--- config.mk ---
export PLATFORM = asap7
export DESIGN_NAME = axi_lite_write_arbiter
export DESIGN_NICKNAME = d
export VERILOG_FILES = /design/src/rtl/axi_lite_write_arbiter.sv
export SDC_FILE = /design/constraint.sdc
export NUM_CORES = 1
export LEC_CHECK = 0
export ABC_AREA = 1
export BUFFER_PORTS_ARGS = -buffer_cell BUFx2_ASAP7_75t_R
export CAP_MARGIN = 30
export CORE_ASPECT_RATIO = 0.7
export CORE_MARGIN = 1.2
export CORE_UTILIZATION = 32
export CORNER = BC
export DETAILED_ROUTE_END_ITERATION = 8
export HOLD_SLACK_MARGIN = 15.0
export PLACE_DENSITY = 0.9
export SLEW_MARGIN = 10
export SYNTH_ARGS = -nofsm -noshare
export SYNTH_HDL_FRONTEND = slang
export SYNTH_SLANG_ARGS = --single-unit
--- constraint.sdc ---
# times in ps, capacitances in fF
create_clock -name clk -period 210 [get_ports clk]
set_clock_uncertainty 10 [all_clocks]
set_input_delay 63 -clock clk [delete_from_list [all_inputs] [get_ports clk]]
set_output_delay 63 -clock clk [all_outputs]
set_load 1 [all_outputs]
--- src/rtl/axi_lite_write_arbiter.sv ---
// Round-robin arbiter sharing one AXI4-Lite write master between NUM_REQ ready/valid requesters.
// Latency: grant 1 cycle after a request seen in IDLE; writes then pass combinationally, one per cycle.
// Backpressure: owner's req_ready mirrors m_ready, non-owners never see ready; master error stops all grants.
module axi_lite_write_arbiter #(
  parameter int NUM_REQ    = 4,
  parameter int ADDR_WIDTH = 32,
  parameter int MAX_BURST  = 4,
  localparam int ID_W      = $clog2(NUM_REQ)
) (
  input  logic                          clk,
  input  logic                          reset,
  input  logic [NUM_REQ-1:0]            req_valid,
  input  logic [NUM_REQ*ADDR_WIDTH-1:0] req_address,
  input  logic [NUM_REQ*ADDR_WIDTH-1:0] req_data,
  output logic [NUM_REQ-1:0]            req_ready,
  output logic                          req_error,
  input  logic                          m_ready,
  output logic                          m_valid,
  output logic [ADDR_WIDTH-1:0]         m_address,
  output logic [ADDR_WIDTH-1:0]         m_data,
  input  logic                          m_error,
  output logic [ID_W-1:0]               grant_id,
  output logic                          busy
);

  localparam int CNT_W = $clog2(MAX_BURST + 1);

  typedef enum logic [1:0] {ST_IDLE, ST_GRANT, ST_ERROR} state_t;

  state_t           state, state_nxt;
  logic [ID_W-1:0]  grant_nxt;
  logic [ID_W-1:0]  rr_ptr, rr_nxt;
  logic [CNT_W-1:0] burst_cnt, cnt_nxt;

  // Per-requester views of the packed address/data buses
  logic [ADDR_WIDTH-1:0] addr_arr [NUM_REQ];
  logic [ADDR_WIDTH-1:0] data_arr [NUM_REQ];

  for (genvar i = 0; i < NUM_REQ; i++) begin : g_unpack
    assign addr_arr[i] = req_address[i*ADDR_WIDTH +: ADDR_WIDTH];
    assign data_arr[i] = req_data[i*ADDR_WIDTH +: ADDR_WIDTH];
  end

  logic owner_vld;
  logic hs;
  logic last_beat;

  assign owner_vld = req_valid[grant_id];
  assign hs        = (state == ST_GRANT) && owner_vld && m_ready;
  assign last_beat = (burst_cnt == CNT_W'(MAX_BURST - 1));

  // Rotate requests so bit 0 is the requester at rr_ptr; the lowest set bit is the winner
  logic [NUM_REQ-1:0] req_rot;
  logic [ID_W-1:0]    pick_ofs;
  logic [ID_W:0]      pick_sum;
  logic [ID_W-1:0]    pick_id;

  assign req_rot = NUM_REQ'({req_valid, req_valid} >> rr_ptr);

  // Priority scan of the rotated request vector
  always_comb begin
    pick_ofs = '0;
    for (int k = NUM_REQ - 1; k >= 0; k--) begin
      if (req_rot[k]) pick_ofs = ID_W'(k);
    end
  end

  assign pick_sum = {1'b0, rr_ptr} + {1'b0, pick_ofs};
  assign pick_id  = (pick_sum >= (ID_W+1)'(NUM_REQ)) ? ID_W'(pick_sum - (ID_W+1)'(NUM_REQ))
                                                      : pick_sum[ID_W-1:0];

  // State and arbitration registers
  always_ff @(posedge clk) begin
    if (reset) begin
      state     <= ST_IDLE;
      grant_id  <= '0;
      rr_ptr    <= '0;
      burst_cnt <= '0;
    end else begin
      state     <= state_nxt;
      grant_id  <= grant_nxt;
      rr_ptr    <= rr_nxt;
      burst_cnt <= cnt_nxt;
    end
  end

  // Next-state: error beats release, release rotates the pointer past the owner
  always_comb begin
    state_nxt = state;
    grant_nxt = grant_id;
    rr_nxt    = rr_ptr;
    cnt_nxt   = burst_cnt;
    case (state)
      ST_IDLE: begin
        if (m_error) begin
          state_nxt = ST_ERROR;
        end else if (|req_valid) begin
          state_nxt = ST_GRANT;
          grant_nxt = pick_id;
          cnt_nxt   = '0;
        end
      end
      ST_GRANT: begin
        if (hs) cnt_nxt = burst_cnt + CNT_W'(1);
        if (m_error) begin
          state_nxt = ST_ERROR;
        end else if ((hs && last_beat) || !owner_vld) begin
          state_nxt = ST_IDLE;
          rr_nxt    = (grant_id == ID_W'(NUM_REQ - 1)) ? '0 : grant_id + ID_W'(1);
        end
      end
      ST_ERROR: state_nxt = ST_ERROR;
      default:  state_nxt = ST_IDLE;
    endcase
  end

  // Outputs: only the owner sees m_ready; m_valid never depends on m_ready
  always_comb begin
    req_ready = '0;
    m_valid   = 1'b0;
    busy      = 1'b0;
    req_error = 1'b0;
    case (state)
      ST_GRANT: begin
        busy                = 1'b1;
        m_valid             = owner_vld;
        req_ready[grant_id] = m_ready;
      end
      ST_ERROR: req_error = 1'b1;
      default: ;
    endcase
  end

  assign m_address = addr_arr[grant_id];
  assign m_data    = data_arr[grant_id];

endmodule

# --- After elaboration in Yosys (flattened, before gate mapping) ---
# Cells that the tools add are included.
classes:
  addsub: 4
  order_cmp: 4
  eq_ne: 9
  n_shift: 1
  n_mux: 29
  bitwise: 3
  reduce_logical: 13
ops:
  columns: ["op", "count"]
  rows:
  - ["binary-select mux 32 bit (select 2 bit)", 2]
  - ["2-to-1 mux 32 bit", 4]
  - ["2-to-1 mux 2 bit", 10]
  - ["2-to-1 mux 3 bit", 3]
  - [">> shifter 8 x 2 -> 4 bit", 1]
  - ["greater-or-equal comparator 3 bit (second input constant)", 2]
  - ["inequality test 2 bit (second input constant)", 3]
  - ["one-hot mux 2 bit (3 select lines)", 1]
  - ["one-hot mux 3 bit (2 select lines)", 1]
  - ["AND reduction 3 bit", 2]
  - ["2-to-1 mux 1 bit", 5]
  - ["bitwise AND 4 bit", 1]
  - ["== test 2 bit (second input constant)", 2]
  - ["logical AND 1 bit", 4]
  - ["2-to-1 mux 4 bit", 1]
  - ["AND reduction 4 bit", 1]
  - ["OR reduction 4 bit", 1]
  - ["adder 2 x 2 -> 3 bit", 1]
  - ["adder 3 x 1 -> 3 bit (second input constant)", 1]
  - ["== test 3 x 2 -> 1 bit (second input constant)", 1]
  - ["< comparator 2 x 3 -> 1 bit (second input constant)", 1]
  - ["inequality test 3 x 2 -> 1 bit (second input constant)", 1]
  - ["inequality test 3 bit (second input constant)", 1]
  - ["inverter 2 -> 3 bit", 1]
  - ["other kinds (12)", 12]
totals:
  regBits: 9
  output_inout_bits: 73
  word_cells: 67

# --- Logic depth before layout (Yosys ltp) ---
# Gate-level depths: netlist (run 1).
logic_depth:
  ltp_word: 9
  depth_mapped: 11
  ltp_nobuf: 11

# --- Worst setup path before layout (run 1) ---
# Ideal clock, no wire load.
synth_timing:
  path_type: "register to output"
  from: "register grant_id[0]"
  to: "output port m_address[0]"
  t_arrival_ps: 155.2
  required_ps: 137.0
  setup_slack_ps: -18.2
  path_stages_with_launch: 8
  path_buffers: 3
  path_cell_list: "DFFHQNx1 > BUFx6f > INVx8 > NOR2x2 > BUFx2 > BUFx2 > AO22x1 > AO221x1"
synth_via:
  elab_chain_cells: 4
synth_lines:
  columns: ["item", "line_no", "source"]
  rows:
  - ["from (decl)", "22", "output logic [ID_W-1:0] grant_id,"]
  - ["from (signal assigned)", "81", "grant_id <= grant_nxt;"]
  - ["inverter 2 -> 3 bit (implied by the code)", "134", "assign m_address = addr_arr[grant_id];"]
  - ["binary-select mux 32 bit (select 2 bit)", "134", null]
  - ["2-to-1 mux 32 bit (implied by the code) (2 in series)", "134", null]
  - ["to (decl)", "19", "output logic [ADDR_WIDTH-1:0] m_address,"]
# Every way passes these cells. The select of a mux whose other input is x is not followed.

# --- Worst setup path in the final report (run 1) ---
layout_timing:
  from: "register grant_id[0]"
  to: "output port m_data[12]"
layout_via:
  elab_chain_cells: 4
layout_lines:
  columns: ["item", "line_no", "source"]
  rows:
  - ["inverter 2 -> 3 bit (implied by the code)", "135", "assign m_data = data_arr[grant_id];"]
  - ["binary-select mux 32 bit (select 2 bit)", "135", null]
  - ["2-to-1 mux 32 bit (implied by the code) (2 in series)", "135", null]
  - ["to (decl)", "20", "output logic [ADDR_WIDTH-1:0] m_data,"]
# Every way passes these cells. The select of a mux whose other input is x is not followed.

==> impl_summary.txt, run 1 <==
----------------------------------------------------
[Status]
  Status ... finished with violations
  Failing checks ... negative setup slack

[Worst setup path]
  Family with the most delay on the worst path ... buffers and inverters
  Delay of the slowest cell on the worst path ... between 40 and 50 ps
  Reg2reg setup slack ... -3 ps
  Worst Path Required ... 137 ps
  Beginning of the critical path ... grant_id[0]
  Cell mode on critical path ... BUFx6f_ASAP7_75t_R
  R2R depth ... 9
  Library cell contributing the largest single delay on the critical path ... DFFHQNx1_ASAP7_75t_R
  Kind of capture point of the worst setup path ... primary output
  Kind of start point of the critical path ... flip-flop
  Number of stages on the worst setup path ... 7
  Endpoint of the most critical setup path ... m_data[12]
  Reg-to-reg critical path endpoint ... burst_cnt[1]
  Crit-path cells ... BUFx6f > INVx8 > NOR2x2 > BUFx6f > AO22x1 > AO221x1 > BUFx2
  Data arrival at the endpoint of the critical path ... about 200 ps
  Origin of the critical flop-to-flop path ... grant_id[1]
  Count of buffering cells on the critical path with inverters included ... 4
  Peak fanout along the critical path ... 25
  Worst setup path category ... flip-flop to primary output

[Clock network]
  Largest buffer count on any clock path ... 2
  Sink count of the clock tree ... 9
  Skew-Pair Late Insertion Delay ... 35 ps
  Hold Buf Count CTS ... 0
  Clock-pin slew on the worst setup and hold paths ... 11 ps
  TritonCTS Buffers ... 3
  Clock tree from TritonCTS ... done
  H-Tree Level Count ... 1
  CTS Root Buffer Type ... BUFx4_ASAP7_75t_R

[Synthesis]
  Part of the Yosys area used for sequential elements ... 0.07656
  Number of standard cells after synthesis ... 290
  Average instance area after synthesis ... 0.1182 um2
  Total of flip-flops plus latches after synthesis ... 9
  Cell area after synthesis ... 34.28 um2
  Top-area cell type share of the netlist area ... 0.2722
  Most area-hungry cell type in the Yosys netlist ... AO221x1_ASAP7_75t_R
  Synth Net Count ... roughly 550
  Synthesis warning total ... 1
  Largest cells by area after synthesis ... AO221x1_ASAP7_75t_R 27%, AO22x1_ASAP7_75t_R 25%, DFFHQNx1_ASAP7_75t_R 7.7%
  Netlist cell types ... 29

[Routing]
  Post-route DRC violation count ... 0
  Routed wirelength normalized by instance count ... 2.785 um
  Post-DRT Antenna Nets ... 0
  M3 wire len ... 782 um
  Wire length on M2 ... 478 um
  Final routed wirelength across all metal layers ... 1958 um
  Detailed Routing Iterations Pass 1 ... 4
  Detail-routed via count per cell ... 7.469
  M4 wire length ... 465 um
  Initial detailed-routing violation count ... 250
  Total vias in the final route ... 5,251

[STA]
  Final hold viol count ... 0
  Smallest setup slack after layout ... -62.25 ps
  Max-Slew Margin vs Limit ... 0.8571
  Maximum clock rate ... roughly 3700 MHz
  Setup repair after global routing missed its margin ... true
  Final setup violation count ... 70
  Crit share post-route ... 1.296
  Worst slew pin tran ... 45.72 ps
  Min cycle time layout ... 272.3 ps
  Final count of pins violating max slew ... 0

[Global route]
  Total routing resource utilization after global routing ... 0.1341
  Wire length of the first global-routing pass ... 2725 um
  Aggregate global routing overflow ... 0
  Number of global-route vias before repair ... 5,073
  Largest net degree at the start of global routing ... 40

[Final layout]
  Layout cell share with drive strength beyond 1 ... 0.6443
  Syn-to-layout area delta ... 85.15%
  Post-route core utilization ... 0.6159
  Layout fillers ... 491
  Antenna diode count ... 0
  Final net count ... 906

[Floorplan]
  Count of boundary I/O pins ... 337
  Number of placement rows ... 31
  Horizontal die dimension ... approximately 15 um
  Initial cell density of the core ... 0.3326
  Area of the core region ... 103.1 um2
  Die height ... 11.06 um
  DIE AREA ... 163.3 um2

[Pwr]
  Reported net switching power ... 0.2490 mW
  Sequential cell fraction of total power ... 0.108
  Pwr dens ... 10,670 mW/mm2
  Combinational cell fraction of total power ... 0.798
  LEAKAGE ... between 30 and 40 nW
  Final Total Pwr ... 0.6771 mW
  Clock share of power ... 0.094
  Internal power component ... 0.4281 mW
  Worst vdd ir ... 3281 uV
  Switching power as a share of total power ... 0.3677

[Placed design]
  Dpl hpwl ... ~1700 um
  Gp weighted congestion ... 0.6456
  I/O Buffers ... 336

[Worst hold path]
  Type of the worst min-delay path ... flip-flop to flip-flop

[Run]
  Maxcap violations ... 0

----------------------------------------------------
==> timing repair <==
item | in CTS | in global routing
resized for setup | 26 | 14
endpoints found under the setup margin | 69 | 75
setup buffers | 4 | 1
pin swaps | 4 | 2
cloned | 2 | 0
hold endpoints to repair | 0 | 0
==> layout make-up <==
cell class,count,area (um2),area share
Timing Repair Buffer,377,29.13,0.4590
Multi-Input combinational cell,226,28.18,0.4441
Sequential cell,9,2.639,0.04158
Tap cell,62,1.808,0.02849
Inverter,25,1.327,0.02091
Clock buffer,4,0.3791,0.005973
==> placed cells by master (no fill, tap or decap), types with 5 or more instances in the layout <==
cell type and n:
AND3x1_ASAP7_75t_R 9, AO21x1_ASAP7_75t_R 7, AO221x1_ASAP7_75t_R 64, AO22x1_ASAP7_75t_R 61, AOI21x1_ASAP7_75t_R 16, BUFx2_ASAP7_75t_R 311, BUFx3_ASAP7_75t_R 56, BUFx6f_ASAP7_75t_R 9
DFFHQNx1_ASAP7_75t_R 8, INVx1_ASAP7_75t_R 17, INVx2_ASAP7_75t_R 5, NAND2x1_ASAP7_75t_R 15, NAND2x2_ASAP7_75t_R 5, NOR2x1_ASAP7_75t_R 15, OAI21x1_ASAP7_75t_R 8
==> stage by stage <==
stage	setup TNS [ps]	instance area [um2]	instances	hold slack (ps)	setup slack, ps
after floorplan	-180.7	35.14	290	25.12	-5.126
after global placement	-1116	61.67	692	25.93	-29.41
after detailed placement	-1229	61.67	692	26.65	-34.81
after CTS	-3758	63.15	702	27.07	-59.17
after global routing	-4202	63.47	703	27.76	-67.42
final	-3900	63.47	703	27.09	-62.25
==> logic make-up after synthesis <==
group                     after synthesis  share of synthesized area
AOI/OAI and AO/OA                     167                     0.6431
xor gates and xnor gates                1                   0.005104
buffers and inverters                  56                     0.1127
DFF                                     9                    0.07656
and+or+nand+nor                        57                     0.1625
==> state kept, by name, summed over array words and instances (netlist names) <==
name       flops
burst_cnt      3
grant_id       2
rr_ptr         2
state          2
==> cells in the mapped netlist, drive strengths merged <==
cell type  instances
AND2               4
AND3               9
AND4               1
AO21               9
AO22              64
AO221             64
AOI21             16
AOI22              2
BUF               31
DFFHQN             9
INV               25
NAND2             20
NAND3              1
NOR2              19
NOR3               1
OA21               4
OAI21              8
OR3                1
OR4                1
XOR2               1
==> layer usage <==
metal | vias up | global-route usage | part of all wire
M1 | 1892 | - | -
M2 | 2495 | 0.2278 | 0.24
M3 | 667 | 0.2483 | 0.40
M4 | 195 | 0.1087 | 0.24
M5 | 2 | 0.08087 | 0.12
M6 | 0 | 0 | 0
M7 | - | 0 | 0
==> how the worst min path moves through the flow <==
| stage | startpoint | end | cells after the start |
|---|---|---|---|
| 2_1_floorplan | burst_cnt[0] | burst_cnt[0] | 1 |
| 3_5_place_dp | burst_cnt[0] | burst_cnt[0] | 1 |
| 6_report | burst_cnt[0] | burst_cnt[0] | 1 |
| 5_1_grt | reset | rr_ptr[1] | 2 |
| 4_1_cts | burst_cnt[0] | burst_cnt[0] | 1 |
| 3_3_place_gp | burst_cnt[0] | burst_cnt[0] | 1 |
==> worst reg2reg max path: stages (launching register included) <==
cell and delay [ps]:
DFFHQNx2_ASAP7_75t_R 48, BUFx6f_ASAP7_75t_R 18, NOR2x2_ASAP7_75t_R 12, BUFx3_ASAP7_75t_R 20, AOI22x1_ASAP7_75t_R 15, BUFx3_ASAP7_75t_R 18, AO21x2_ASAP7_75t_R 21, NAND2x2_ASAP7_75t_R 12
AO21x1_ASAP7_75t_R 15, AND3x1_ASAP7_75t_R 17
==> power by group through the flow <==
stage	clock network, mW	registers [mW]	logic, mW
floorplan	0	0.0762	0.263
global route	0.0660	0.0735	0.558
CTS	0.0636	0.0733	0.531
detailed placement	0	0.0749	0.508
finish	0.0637	0.0732	0.540
global placement	0	0.0748	0.500
Power figures use the tool's default switching activity.
==> run 2, diff against run 1 <==
- CORE_UTILIZATION: 32 -> 36
- PLACE_DENSITY: 0.9 -> 0.95
- clock period: 210 -> 310 ps (I/O delays scaled with it)
==> run 2 against run 1 <==
Compared with the run above: the run now ends clean; global-route usage increased by 0.64 points; worst setup slack gained 64 ps; via count fell by 0.88%; core utilization rose by 5.6 points; cell area down 3.7%; sequential power shrank 30%; combinational power decreased by 36%; critical path type unchanged.
==> impl_summary.txt, run 2 (synthesis gave the netlist of run 1 again) <==
----------------------------------------------------
[Final layout]
  Layout cell share with drive strength beyond 1 ... 0.6306 (-0.01366)
  Most flop-heavy register ... burst_cnt
  Final net count ... 885 (-2.3%)
  Antenna diode count ... 0 (unchanged)
  Layout fillers ... 426 (-13%)
  Post-route cell area ... 61.10 um2 (-3.7%)
  Multi-input combinational cell area ... 27.92 um2 (-0.93%)
  Largest register FFs ... 3 (unchanged)
  Register area ... 2.639 um2 (unchanged)
  Most frequent cells in the layout ... 335 x BUFx2_ASAP7_75t_R, 64 x AO221x1_ASAP7_75t_R, 59 x AO22x1_ASAP7_75t_R
  Syn-to-layout area delta ... 78.26%
  Leading cell type in the layout, fill and taps excluded ... BUFx2_ASAP7_75t_R
  Final cell count without fillers ... 678 (-3.6%)
  Post-route core utilization ... 0.6722 (+0.05630)

[Clock network]
  Sink count of the clock tree ... 9 (unchanged)
  TritonCTS Buffers ... 3 (unchanged)
  Hold Buf Count CTS ... 0 (unchanged)
  Skew-Pair Late Insertion Delay ... 35 ps (about the same)
  H-Tree Level Count ... 1 (unchanged)
  Clock-pin slew on the worst setup and hold paths ... 10 ps (about the same)
  Largest buffer count on any clock path ... 2 (unchanged)
  Clock tree from TritonCTS ... done
  CTS Root Buffer Type ... BUFx4_ASAP7_75t_R

[Floorplan]
  Area of the core region ... 90.91 um2 (-12%)
  Horizontal die dimension ... 14.06 um (-4.8%)
  DIE AREA ... 148.5 um2 (-9.1%)
  Die height ... 10.56 um (-4.5%)
  Number of placement rows ... 29 (-6.5%)
  Count of boundary I/O pins ... 337 (unchanged)
  Initial cell density of the core ... 0.3771 (+0.04444)

[STA]
  Min cycle time layout ... 307.8 ps
  Max-Slew Margin vs Limit ... 0.7936 (-0.06351)
  Final count of pins violating max slew ... 0 (unchanged)
  Final-layout worst hold slack ... 26.94 ps (-0.1547 ps)
  Setup repair after global routing missed its margin ... true
  Sum of negative setup slack ... 0 ps (+3900 ps)
  Crit share post-route ... 0.9930
  Worst slew pin tran ... 66.05 ps (+20.32 ps)
  Maximum clock rate ... around 3200 MHz
  Final hold viol count ... 0 (unchanged)
  Final setup violation count ... 0 (-100%)
  Smallest setup slack after layout ... 2.180 ps (+64.43 ps)

[Status]
  Status ... complete, no violations

[Worst setup path]
  R2R depth ... 9 (unchanged)
  Worst setup path category ... flip-flop to primary output
  Kind of start point of the critical path ... flip-flop
  Data arrival at the endpoint of the critical path ... 205 ps (+6 ps)
  Kind of capture point of the worst setup path ... primary output
  Reg2reg setup slack ... 91 ps (+94 ps)
  Worst Path Required ... 207 ps (+70 ps)
  Peak fanout along the critical path ... 18 (-28%)

[Routing]
  Final routed wirelength across all metal layers ... 1917 um (-2.1%)
  Detailed Routing Iterations Pass 1 ... 4 (unchanged)
  Total vias in the final route ... 5,205 (-0.88%)
  Detail-routed via count per cell ... 7.677 (+2.8%)
  Post-DRT Antenna Nets ... 0 (unchanged)
  Post-route DRC violation count ... 0 (unchanged)
  Routed wirelength normalized by instance count ... 2.827 um (+1.5%)
  Initial detailed-routing violation count ... 274 (+9.6%)

[Global route]
  Number of global-route vias before repair ... 4,880 (-3.8%)
  Wire length of the first global-routing pass ... 2624 um (-3.7%)
  Aggregate global routing overflow ... 0 (unchanged)
  Largest net degree at the start of global routing ... 47 (+18%)
  Total routing resource utilization after global routing ... 0.1405 (+0.006436)

[Worst hold path]
  Number of cells on the worst hold path ... 1 (unchanged)
  Type of the worst min-delay path ... flip-flop to flip-flop

[Placed design]
  Placed Cells ... 666 (-3.8%)
  Placement Setup Slack ... 27.17 ps (+61.98 ps)
  I/O Buffers ... 336 (unchanged)
  Dpl hpwl ... 1624 um (-3.3%)
  Gp weighted congestion ... 0.6367 (-1.4%)
  Instance area after placement ... 59.15 um2 (-4.1%)

[Pwr]
  Pwr dens ... 7172 mW/mm2 (-33%)
  Final Total Pwr ... 0.4382 mW (-35%)
  Worst vdd ir ... 1550 uV (-53%)
  LEAKAGE ... 33.70 nW (-7.8%)

[Run]
  Maxcap violations ... 0 (unchanged)

----------------------------------------------------
==> run 2: final cells by class <==
| type | instances | area share |
|---|---|---|
| multi-input cells | 225 | 0.4569 |
| clock buffers | 4 | 0.006204 |
| repair buffers | 357 | 0.4448 |
| well taps | 58 | 0.02768 |
| flip-flops and latches | 9 | 0.04319 |
| inverters | 25 | 0.02124 |
==> run 2: what timing repair did <==
item | 4_1_cts | 5_1_grt
cloned | 0 | 2
pin swaps | 0 | 1
gates resized for setup | 6 | 20
setup buffers | 0 | 6
endpoints found under the setup margin | 57 | 65
==> run 2: metal layers <==
metal / track usage / up-vias / wire, um
M1: - / 1848 / -
M2: 0.2514 / 2484 / 520
M3: 0.2497 / 687 / 742
M4: 0.09970 / 186 / 396
M5: 0.09781 / 0 / 258
M6: 0 / 0 / 0
M7: 0 / - / 0
==> run 2: power breakdown <==
part           switching, mW  internal [mW]
logic                  0.144          0.201
clock network         0.0157         0.0271
registers            0.00346         0.0474
==> run 2: worst max-delay path: stages, from the launching register on <==
cell	delay (ps)
DFFHQNx1_ASAP7_75t_R	44
BUFx6f_ASAP7_75t_R	21
INVx8_ASAP7_75t_R	7
NOR2x2_ASAP7_75t_R	15
BUFx12f_ASAP7_75t_R	21
AO22x1_ASAP7_75t_R	21
AO221x1_ASAP7_75t_R	22
BUFx2_ASAP7_75t_R	15
==> run 2: final timing paths <==
path | start | to
worst max-delay path | grant_id[0] | m_address[27]
worst min-delay path | burst_cnt[0] | burst_cnt[0]
worst max register to register | rr_ptr[0] | grant_id[0]
worst min register to register | burst_cnt[0] | burst_cnt[0]
==> run 3, diff against run 2 <==
- SETUP_SLACK_MARGIN: unset -> 15.0
==> run 3 against run 2 <==
Compared with the run above: core utilization rose by 3.1 points; clock power barely moved; first-iteration DRC count rose by 24%; sequential power fell by 1%; worst setup slack improved by 7.3 ps; highest routed layer unchanged.
==> impl_summary.txt, run 3 (synthesis gave the netlist of run 1 again) <==
----------------------------------------------------
[Floorplan]
  Number of placement rows ... 29 (unchanged)
  Count of boundary I/O pins ... 337 (unchanged)
  Area of the core region ... 90.91 um2 (unchanged)
  Die height ... 10.56 um (unchanged)
  DIE AREA ... 148.5 um2 (unchanged)
  Initial cell density of the core ... 0.3771 (unchanged)
  Horizontal die dimension ... 14.06 um (unchanged)

[Placed design]
  Gp weighted congestion ... 0.6367 (unchanged)
  Dpl hpwl ... 1624 um (unchanged)
  Instance area after placement ... 59.15 um2 (unchanged)
  I/O Buffers ... 336 (unchanged)

[Pwr]
  Pwr dens ... 7435 mW/mm2 (+3.7%)
  LEAKAGE ... 37.11 nW (+10%)
  Worst vdd ir ... 1811 uV (+17%)

[Clock network]
  TritonCTS Buffers ... 3 (unchanged)
  Clock-pin slew on the worst setup and hold paths ... 10 ps (about the same)
  H-Tree Level Count ... 1 (unchanged)
  Clock tree from TritonCTS ... done
  Sink count of the clock tree ... 9 (unchanged)
  Largest buffer count on any clock path ... 2 (unchanged)
  Skew-Pair Late Insertion Delay ... 35 ps (about the same)
  CTS Root Buffer Type ... BUFx4_ASAP7_75t_R

[Routing]
  Detailed Routing Iterations Pass 1 ... 4 (unchanged)
  M4 wire length ... 429 um (+8.3%)
  M3 wire len ... 799 um (+7.7%)
  Detail-routed via count per cell ... 7.636 (-0.54%)
  Post-route DRC violation count ... 0 (unchanged)
  Routed wirelength normalized by instance count ... 2.901 um (+2.6%)
  Wire length on M2 ... 537 um (+3.3%)
  Final routed wirelength across all metal layers ... 2022 um (+5.5%)
  Total vias in the final route ... 5,322 (+2.2%)
  Post-DRT Antenna Nets ... 0 (unchanged)
  Initial detailed-routing violation count ... 341 (+24%)

[STA]
  Maximum clock rate ... 3328 MHz (+2.4%)
  Final count of pins violating max slew ... 0 (unchanged)
  Final setup violation count ... 0 (unchanged)
  Worst slew pin tran ... 55.87 ps (-10.18 ps)
  Max-Slew Margin vs Limit ... 0.8254 (+0.03181)
  Min cycle time layout ... 300.5 ps (-7.322 ps)
  Setup repair after global routing missed its margin ... true
  Crit share post-route ... 0.9693 (-0.02362)
  Final hold viol count ... 0 (unchanged)
  Sum of negative setup slack ... 0 ps (unchanged)
  Final-layout worst hold slack ... 26.90 ps (-0.03410 ps)

[Worst setup path]
  Peak fanout along the critical path ... 20 (+2)
  Data arrival at the endpoint of the critical path ... 198 ps (-7 ps)
  Library cell contributing the largest single delay on the critical path ... DFFHQNx2_ASAP7_75t_R
  Cell mode on critical path ... BUFx6f_ASAP7_75t_R
  Worst setup path category ... flip-flop to primary output
  Kind of capture point of the worst setup path ... primary output
  Crit-path cells ... BUFx6f > NOR2x2 > BUFx6f > AO22x1 > AO221x1 > BUFx2
  Kind of start point of the critical path ... flip-flop
  Worst Path Required ... 207 ps (about the same)
  Delay of the slowest cell on the worst path ... 48 ps (+3 ps)

[Final layout]
  Layout cell share with drive strength beyond 1 ... 0.6448 (+0.01411)
  Syn-to-layout area delta ... 86.43%
  Antenna diode count ... 0 (unchanged)
  Final net count ... 904 (+2.1%)
  Post-route core utilization ... 0.7030 (+0.03079)
  Leading cell type in the layout, fill and taps excluded ... BUFx2_ASAP7_75t_R
  Most frequent cells in the layout ... 331 x BUFx2_ASAP7_75t_R, 64 x AO221x1_ASAP7_75t_R, 59 x AO22x1_ASAP7_75t_R
  Post-route cell area ... 63.90 um2 (+4.6%)
  Largest register FFs ... 3 (unchanged)
  Most flop-heavy register ... burst_cnt

[Status]
  Status ... complete, no violations

[Global route]
  Total routing resource utilization after global routing ... 0.1522 (+0.01169)
  Aggregate global routing overflow ... 0 (unchanged)
  Wire length of the first global-routing pass ... 2812 um (+7.2%)
  Number of global-route vias before repair ... 5,069 (+3.9%)
  Largest net degree at the start of global routing ... 47 (unchanged)

[Run]
  Maxcap violations ... 0 (unchanged)

[Worst hold path]
  Type of the worst min-delay path ... flip-flop to flip-flop

----------------------------------------------------
[run 3: cell count changes in the layout (fill, tap and decap cells not counted)]
| cell | previous run | this run |
|---|---|---|
| BUFx4f_ASAP7_75t_R | 2 | 1 |
| BUFx2_ASAP7_75t_R | 335 | 331 |
| NOR2x1_ASAP7_75t_R | 17 | 15 |
| BUFx10_ASAP7_75t_R | 0 | 1 |
| BUFx12f_ASAP7_75t_R | 2 | 3 |
| NOR2x2_ASAP7_75t_R | 2 | 4 |
| BUFx6f_ASAP7_75t_R | 7 | 18 |
| BUFx3_ASAP7_75t_R | 12 | 22 |
| AND2x4_ASAP7_75t_R | 1 | 2 |
[run 3: final timing paths]
kind | start | to | slack [ps] | cells after the start
max | grant_id[1] | m_address[15] | 10 | 6
min reg2reg | burst_cnt[0] | burst_cnt[0] | 27 | 1
max reg2reg | rr_ptr[0] | grant_id[0] | 91 | 9
min | burst_cnt[0] | burst_cnt[0] | 27 | 1
[run 3: metrics by stage]
stage	setup slack, ps	total power, mW	std cells
floorplan	51.85	0.2209	290
global placement	30.01	0.3740	666
detailed placement	27.17	0.3785	666
CTS	11.19	0.4665	694
global route	5.590	0.4907	697
finish	9.502	0.4751	697
[run 3: repair_timing]
action / 4_1_cts / 5_1_grt
endpoints found under the hold margin: 0 / 0
setup endpoints to repair: 67 / 66
gates resized for setup: 50 / 12
hold buffers: 0 / 0
pin swaps: 5 / 1
cloned: 7 / 2
setup buffers: 17 / 1
[run 3: report_power, final]
part / switching [mW] / internal [mW]
logic: 0.154 / 0.228
clock network: 0.0155 / 0.0271
registers: 0.00283 / 0.0474
total: 0.173 / 0.302
[run 3: final cells by class]
class / instances / area, um2
timing repair buffer: 375 / 29.71
multi-input combinational: 226 / 28.18
fill: 427 / 27.00
sequential: 9 / 2.639
tap: 58 / 1.691
inverter: 25 / 1.298
clock buffer: 4 / 0.3791
[run 3: per-layer routing]
metal  vias to the layer above  part of all wire  global-route usage
M1                        1887                 -                   -
M2                        2536              0.27              0.2800
M3                         714              0.40              0.2747
M4                         185              0.21              0.1010
M5                           0              0.13             0.09838
M6                           0                 0                   0
M7                           -                 0                   0
[run 3: worst max-delay path: cells and delay by family (launching register included)]
| kind | cells | cell delay, ps |
|---|---|---|
| AO/OA/AOI/OAI | 2 | 45 |
| buffers and inverters | 3 | 53 |
| flip-flops | 1 | 48 |
| AND/OR/NAND/NOR | 1 | 13 |
